==> config.mk <==
export PLATFORM = ihp-sg13g2
export DESIGN_NAME = mem_access_controller
export DESIGN_NICKNAME = d
export VERILOG_FILES = /design/src/rtl/mem_access_controller.sv
export SDC_FILE = /design/constraint.sdc
export NUM_CORES = 1
export LEC_CHECK = 0
export ABC_CLOCK_PERIOD_IN_PS = 2930
export BUFFER_PORTS_ARGS = -buffer_cell sg13g2_buf_2
export CAP_MARGIN = 20
export CORE_ASPECT_RATIO = 2
export CORE_UTILIZATION = 41
export CTS_CLUSTER_SIZE = 8
export DETAILED_ROUTE_END_ITERATION = 7
export GPL_TIMING_DRIVEN = 1
export PLACE_DENSITY = 0.77
export SLEW_MARGIN = 10
export SYNTH_ARGS = -nofsm -noshare
export SYNTH_HDL_FRONTEND = slang
export SYNTH_SLANG_ARGS = --single-unit
==> constraint.sdc <==
create_clock -name clock -period 2.93 [get_ports clock]
set_input_delay 0.4395 -clock clock [delete_from_list [all_inputs] [get_ports clock]]
set_output_delay 0.4395 -clock clock [all_outputs]
set_load 0.005 [all_outputs]
==> src/rtl/mem_access_controller.sv <==
// CPU-side initiator for the word memory. It registers a single read or write
// request, strobes the memory enable once, waits for done with a timeout, and then reports the result.
module mem_access_controller #(
  parameter int unsigned DATA_WIDTH = 32,
  parameter int unsigned ADDR_WIDTH = 9,
  parameter int unsigned TIMEOUT    = 8
) (
  input  logic                  clock,
  input  logic                  clear,
  input  logic                  req_read,
  input  logic                  req_write,
  input  logic [ADDR_WIDTH-1:0] req_addr,
  input  logic [DATA_WIDTH-1:0] req_wdata,
  output logic                  busy,
  output logic                  rd_valid,
  output logic [DATA_WIDTH-1:0] rd_data,
  output logic                  wr_ack,
  output logic                  err,
  output logic                  mem_read,
  output logic                  mem_write,
  output logic                  mem_enable,
  output logic [ADDR_WIDTH-1:0] mem_address,
  output logic [DATA_WIDTH-1:0] mem_data_in,
  input  logic [DATA_WIDTH-1:0] mem_data_out,
  input  logic                  mem_done
);

  localparam int unsigned CNT_W = 8;

  typedef enum logic [2:0] {
    S_IDLE,
    S_SETUP,
    S_STROBE,
    S_WAIT,
    S_COMPLETE
  } state_t;

  state_t                state_q;
  logic                  is_read_q;
  logic [CNT_W-1:0]      cnt_q;
  logic [CNT_W-1:0]      cnt_d;
  logic                  busy_q;
  logic                  rd_valid_q;
  logic                  wr_ack_q;
  logic                  err_q;
  logic                  mem_read_q;
  logic                  mem_write_q;
  logic                  mem_enable_q;
  logic [ADDR_WIDTH-1:0] addr_q;
  logic [DATA_WIDTH-1:0] wdata_q;
  logic [DATA_WIDTH-1:0] rd_data_q;

  assign cnt_d = cnt_q + CNT_W'(1);

  // Access sequencer; every output is a register updated on the transition into its state.
  always_ff @(posedge clock) begin
    if (!clear) begin
      state_q      <= S_IDLE;
      is_read_q    <= 1'b0;
      cnt_q        <= '0;
      busy_q       <= 1'b0;
      rd_valid_q   <= 1'b0;
      wr_ack_q     <= 1'b0;
      err_q        <= 1'b0;
      mem_read_q   <= 1'b0;
      mem_write_q  <= 1'b0;
      mem_enable_q <= 1'b0;
      addr_q       <= '0;
      wdata_q      <= '0;
      rd_data_q    <= '0;
    end else begin
      rd_valid_q <= 1'b0;
      wr_ack_q   <= 1'b0;
      err_q      <= 1'b0;
      case (state_q)
        S_IDLE: begin
          // Read has priority; a simultaneous write is dropped.
          if (req_read || req_write) begin
            is_read_q   <= req_read;
            mem_read_q  <= req_read;
            mem_write_q <= !req_read;
            addr_q      <= req_addr;
            wdata_q     <= req_wdata;
            busy_q      <= 1'b1;
            state_q     <= S_SETUP;
          end
        end
        S_SETUP: begin
          mem_enable_q <= 1'b1;
          state_q      <= S_STROBE;
        end
        S_STROBE: begin
          mem_enable_q <= 1'b0;
          cnt_q        <= '0;
          state_q      <= S_WAIT;
        end
        S_WAIT: begin
          if (mem_done) begin
            if (is_read_q) begin
              rd_data_q <= mem_data_out;
            end
            rd_valid_q  <= is_read_q;
            wr_ack_q    <= !is_read_q;
            mem_read_q  <= 1'b0;
            mem_write_q <= 1'b0;
            state_q     <= S_COMPLETE;
          end else begin
            cnt_q <= cnt_d;
            if (cnt_d == CNT_W'(TIMEOUT)) begin
              rd_valid_q  <= is_read_q;
              wr_ack_q    <= !is_read_q;
              err_q       <= 1'b1;
              mem_read_q  <= 1'b0;
              mem_write_q <= 1'b0;
              state_q     <= S_COMPLETE;
            end
          end
        end
        S_COMPLETE: begin
          busy_q  <= 1'b0;
          state_q <= S_IDLE;
        end
        default: begin
          busy_q       <= 1'b0;
          mem_read_q   <= 1'b0;
          mem_write_q  <= 1'b0;
          mem_enable_q <= 1'b0;
          state_q      <= S_IDLE;
        end
      endcase
    end
  end

  assign busy        = busy_q;
  assign rd_valid    = rd_valid_q;
  assign rd_data     = rd_data_q;
  assign wr_ack      = wr_ack_q;
  assign err         = err_q;
  assign mem_read    = mem_read_q;
  assign mem_write   = mem_write_q;
  assign mem_enable  = mem_enable_q;
  assign mem_address = addr_q;
  assign mem_data_in = wdata_q;

endmodule

==> metrics.csv <==
stage,metric,value,unit
run_status,status,"finished, violations left",
run_status,violated checks,max-fanout violations,
clock_tree,# resized after CTS,0,
clock_tree,clock buffer depth,2,
sta,max-fanout violation count,1,
placement,gpl congestion,0.593,
route,Pre-Repair DR Iteration Count,4,
clock_tree,CTS tree,done,
sta,Slew Limit Headroom,0.862,
floorplan,Boundary Pins,158,
worst_setup_path,crit-path max cell delay,0.34,ns
global_routing,total grt overflow,0,
floorplan,Die X,131,um
sta,Pins Over Slew Limit,0,
clock_tree,Worst-path clk slew,0.03,ns
clock_tree,Worst-Skew Late Latency,0.30,ns
floorplan,n_taps,0,
finish,diode count,0,
global_routing,initial antenna violation count,0,
power,Flop pwr share,0.554,
floorplan,chip height,227,um
sta,total negative slack,0,ns
worst_setup_path,R2R setup slack,1.36,ns
logic_synthesis,mean area per synthesized cell,17.2,um^2
global_routing,vias in the first global route,3889,
worst_setup_path,most frequent CP cell,buf_1,
worst_setup_path,Crit path required time,3.10,ns
logic_synthesis,YS warnings,1,
route,wire per inst,23.6,um
logic_synthesis,top_reg_cell synth,dfrbpq_1,
sta,Max Clk Rate,636,MHz
power,Peak VDD IR,3.23,mV
worst_setup_path,FF-to-FF End,rd_data[22]$_SDFFE_PN0P_,
global_routing,largest net degree at the start of global routing,17,
worst_setup_path,Critical Path AT,1.74,ns
finish,area of the multi-input gates,2630,um^2
logic_synthesis,Yosys reg bits,92,
clock_tree,total clock sinks,92,
placement,post-DP HPWL,13900,um
sta,"Hold Violations, Final",0,
logic_synthesis,"count leader, synth",nand2_1,
worst_setup_path,Crit path max-delay family,simple AND/OR/NAND/NOR gates,
logic_synthesis,Syn Inst Count,440,
floorplan,standard-cell row count,50,
sta,Final Setup Violations,0,
power,power share of the combinational group,0.083,
finish,# fillers,967,
logic_synthesis,"top cells by area, synth","dfrbpq_1 59%, nand2_1 12%, a21oi_1 10%",
power,Switching Share,0.169,
placement,IO Port Bufs,157,
logic_synthesis,Yosys top cell area share,0.595,
sta,Slew @ Worst Pin,0.346,ns
floorplan,Die Area,29800,um^2
power,internal power,2.73,mW
clock_tree,post-CTS setup buffer count,0,
logic_synthesis,most frequent cells after synthesis,"123 x nand2_1, 92 x dfrbpq_1, 85 x a21oi_1",
sta,min Tclk post-route,1.57,ns
worst_setup_path,CP Max Fanout,8,
finish,area growth from synthesis to layout,36.3,%
worst_setup_path,Reg-to-Reg Start,state_q[0]$_SDFFE_PN0P_,
worst_setup_path,critical path cell sequence,nand3b_1 -> nor3_1 -> buf_1 -> buf_1 -> buf_1 -> nand2b_1 -> a21oi_1,
floorplan,core box area,18100,um^2
finish,Total Nets Final,793,
sta,unrepaired setup endpoints after global routing,no,
route,routed vias/inst,5.16,
route,total number of vias,3697,
power,Static Leak,545,nW
worst_setup_path,CP Capture Type,flop,
clock_tree,htree depth,4,
worst_setup_path,Crit Path Class,reg -> reg,
route,WL final,16900,um
clock_tree,"Hold-fix buffers, CTS",0,
logic_synthesis,Netlist Area Pre-Place,7580,um^2
worst_setup_path,Worst setup startpoint,state_q[0]$_SDFFE_PN0P_,
global_routing,global-route wire length before repair,26500,um
power,NetSw,0.555,mW
power,clock network fraction of design power,0.364,
sta,WHS,0.290,ns
worst_setup_path,CP Depth,7,
finish,Register Area,4510,um^2
worst_setup_path,capture point of the worst path,rd_data[22]$_SDFFE_PN0P_,
finish,fraction of final layout cells sized beyond drive strength 1,0.247,
worst_setup_path,reg2reg path depth,7,
hold_path,HP Class,reg -> reg,
logic_synthesis,sequential fraction of the synthesis area,0.595,
logic_synthesis,Synth area leader,dfrbpq_1,
logic_synthesis,Netlist cell types,30,
global_routing,total global routing track utilization,0.0807,
sta,clk_skew,0.0105,ns
route,Residual DRC,0,
floorplan,Starting Density,0.420,
worst_setup_path,Setup crit start kind,flop,
route,final antenna-violating net count,0,
finish,Layout Utilization,0.572,
sta,Tcrit/Tclk final,0.537,
power,pwr dens,318,nW/um^2
run,Max Cap Viol,0,
route,DRT iter0 DRCs,221,
worst_setup_path,"Max stage delay cell, worst path",nor3_1,
worst_setup_path,Buf/Inv on CP,3,
clock_tree,Root Buffer,buf_8,
clock_tree,CTS buffer count,17,
## worst min path at each step
| stage | startpoint | end | slack, ns | depth (start not counted) |
|---|---|---|---|---|
| detailed placement | is_read_q$_SDFFE_PN0P_ | rd_valid$_SDFF_PN0_ | 0.28 | 1 |
| CTS | is_read_q$_SDFFE_PN0P_ | rd_valid$_SDFF_PN0_ | 0.29 | 1 |
| finish | is_read_q$_SDFFE_PN0P_ | rd_valid$_SDFF_PN0_ | 0.29 | 1 |
| global route | mem_data_out[1] | rd_data[1]$_SDFFE_PN0P_ | 0.26 | 3 |
| floorplan | is_read_q$_SDFFE_PN0P_ | rd_valid$_SDFF_PN0_ | 0.27 | 1 |
| global placement | is_read_q$_SDFFE_PN0P_ | rd_valid$_SDFF_PN0_ | 0.28 | 1 |
## worst reg2reg max path, delay by kind of cell (launching register included)
family	cells	stage delay (ns)
AND/OR/NAND/NOR	3	0.64
buffers and inverters	3	0.54
flip-flops	1	0.20
AO/OA/AOI/OAI	1	0.06
## metrics by stage
stage	instance area (um^2)	total power, mW	setup WS (ns)	instances
3_3_place_gp	9550	2.10	1.31	696
4_1_cts	10300	3.31	1.38	717
5_1_grt	10300	3.39	1.17	717
6_report	10300	3.29	1.36	717
2_1_floorplan	8240	2.01	1.80	531
3_5_place_dp	9550	2.10	1.25	696
## layer usage
metal / global-route usage / routed length, um / share of wire / vias up
Metal3: 0.120 / 7550 / 0.45 / 54
Metal4: 0 / 289 / 0.017 / 0
Metal5: 0 / 0 / 0 / -
Metal2: 0.215 / 9060 / 0.54 / 1666
Metal1: - / - / - / 1977
## area by class of cell
type / instances / area share
inverters: 6 / 0.00316
flip-flops and latches: 92 / 0.436
clock buffers: 17 / 0.0726
clock inverters: 4 / 0.00211
repair buffers: 197 / 0.166
tie cells: 92 / 0.0647
multi-input cells: 309 / 0.255
## registers in the layout (all words and copies together) (netlist names)
| signal | cells |
|---|---|
| err | 1 |
| mem_address | 9 |
| cnt_q | 8 |
| wr_ack | 1 |
| state_q | 3 |
| rd_data | 32 |
| rd_valid | 1 |
| mem_write | 1 |
| mem_read | 1 |
| busy | 1 |
| is_read_q | 1 |
| mem_data_in | 32 |
| mem_enable | 1 |
## cell families (layout without fill, tap and decap cells)
group	after synthesis	count (layout)	share of synthesized area
compound gates	96	96	0.116
xor+xnor	1	1	0.00192
buf+inv	38	224	0.0568
flops	92	92	0.595
mux	1	1	0.00239
other cells	1	92	0.000958
simple gates	211	211	0.227
## power by group through the flow
stage	clock, mW	combinational (mW)	sequential (mW)
after floorplan	0	0.174	1.83
after global placement	0	0.262	1.83
after detailed placement	0	0.269	1.84
after CTS	1.22	0.272	1.82
after global routing	1.27	0.305	1.82
final	1.20	0.272	1.82
## cell usage in the layout (no fill, tap or decap), types with 2 or more instances in the layout
| cell type | instances |
|---|---|
| buf_2 | 157 |
| buf_1 | 40 |
| tiehi | 92 |
| nand2_1 | 123 |
| nand3b_1 | 3 |
| o21ai_1 | 6 |
| or4_1 | 2 |
| a22oi_1 | 4 |
| inv_1 | 10 |
| nor2b_1 | 2 |
| nand3_1 | 4 |
| nor3_1 | 6 |
| nor2_1 | 13 |
| dfrbpq_1 | 92 |
| buf_16 | 16 |
| and2_1 | 8 |
| or2_1 | 2 |
| a21oi_1 | 85 |
| nand4_1 | 5 |
| nand2b_1 | 38 |
(Power assumes the default switching activity.)
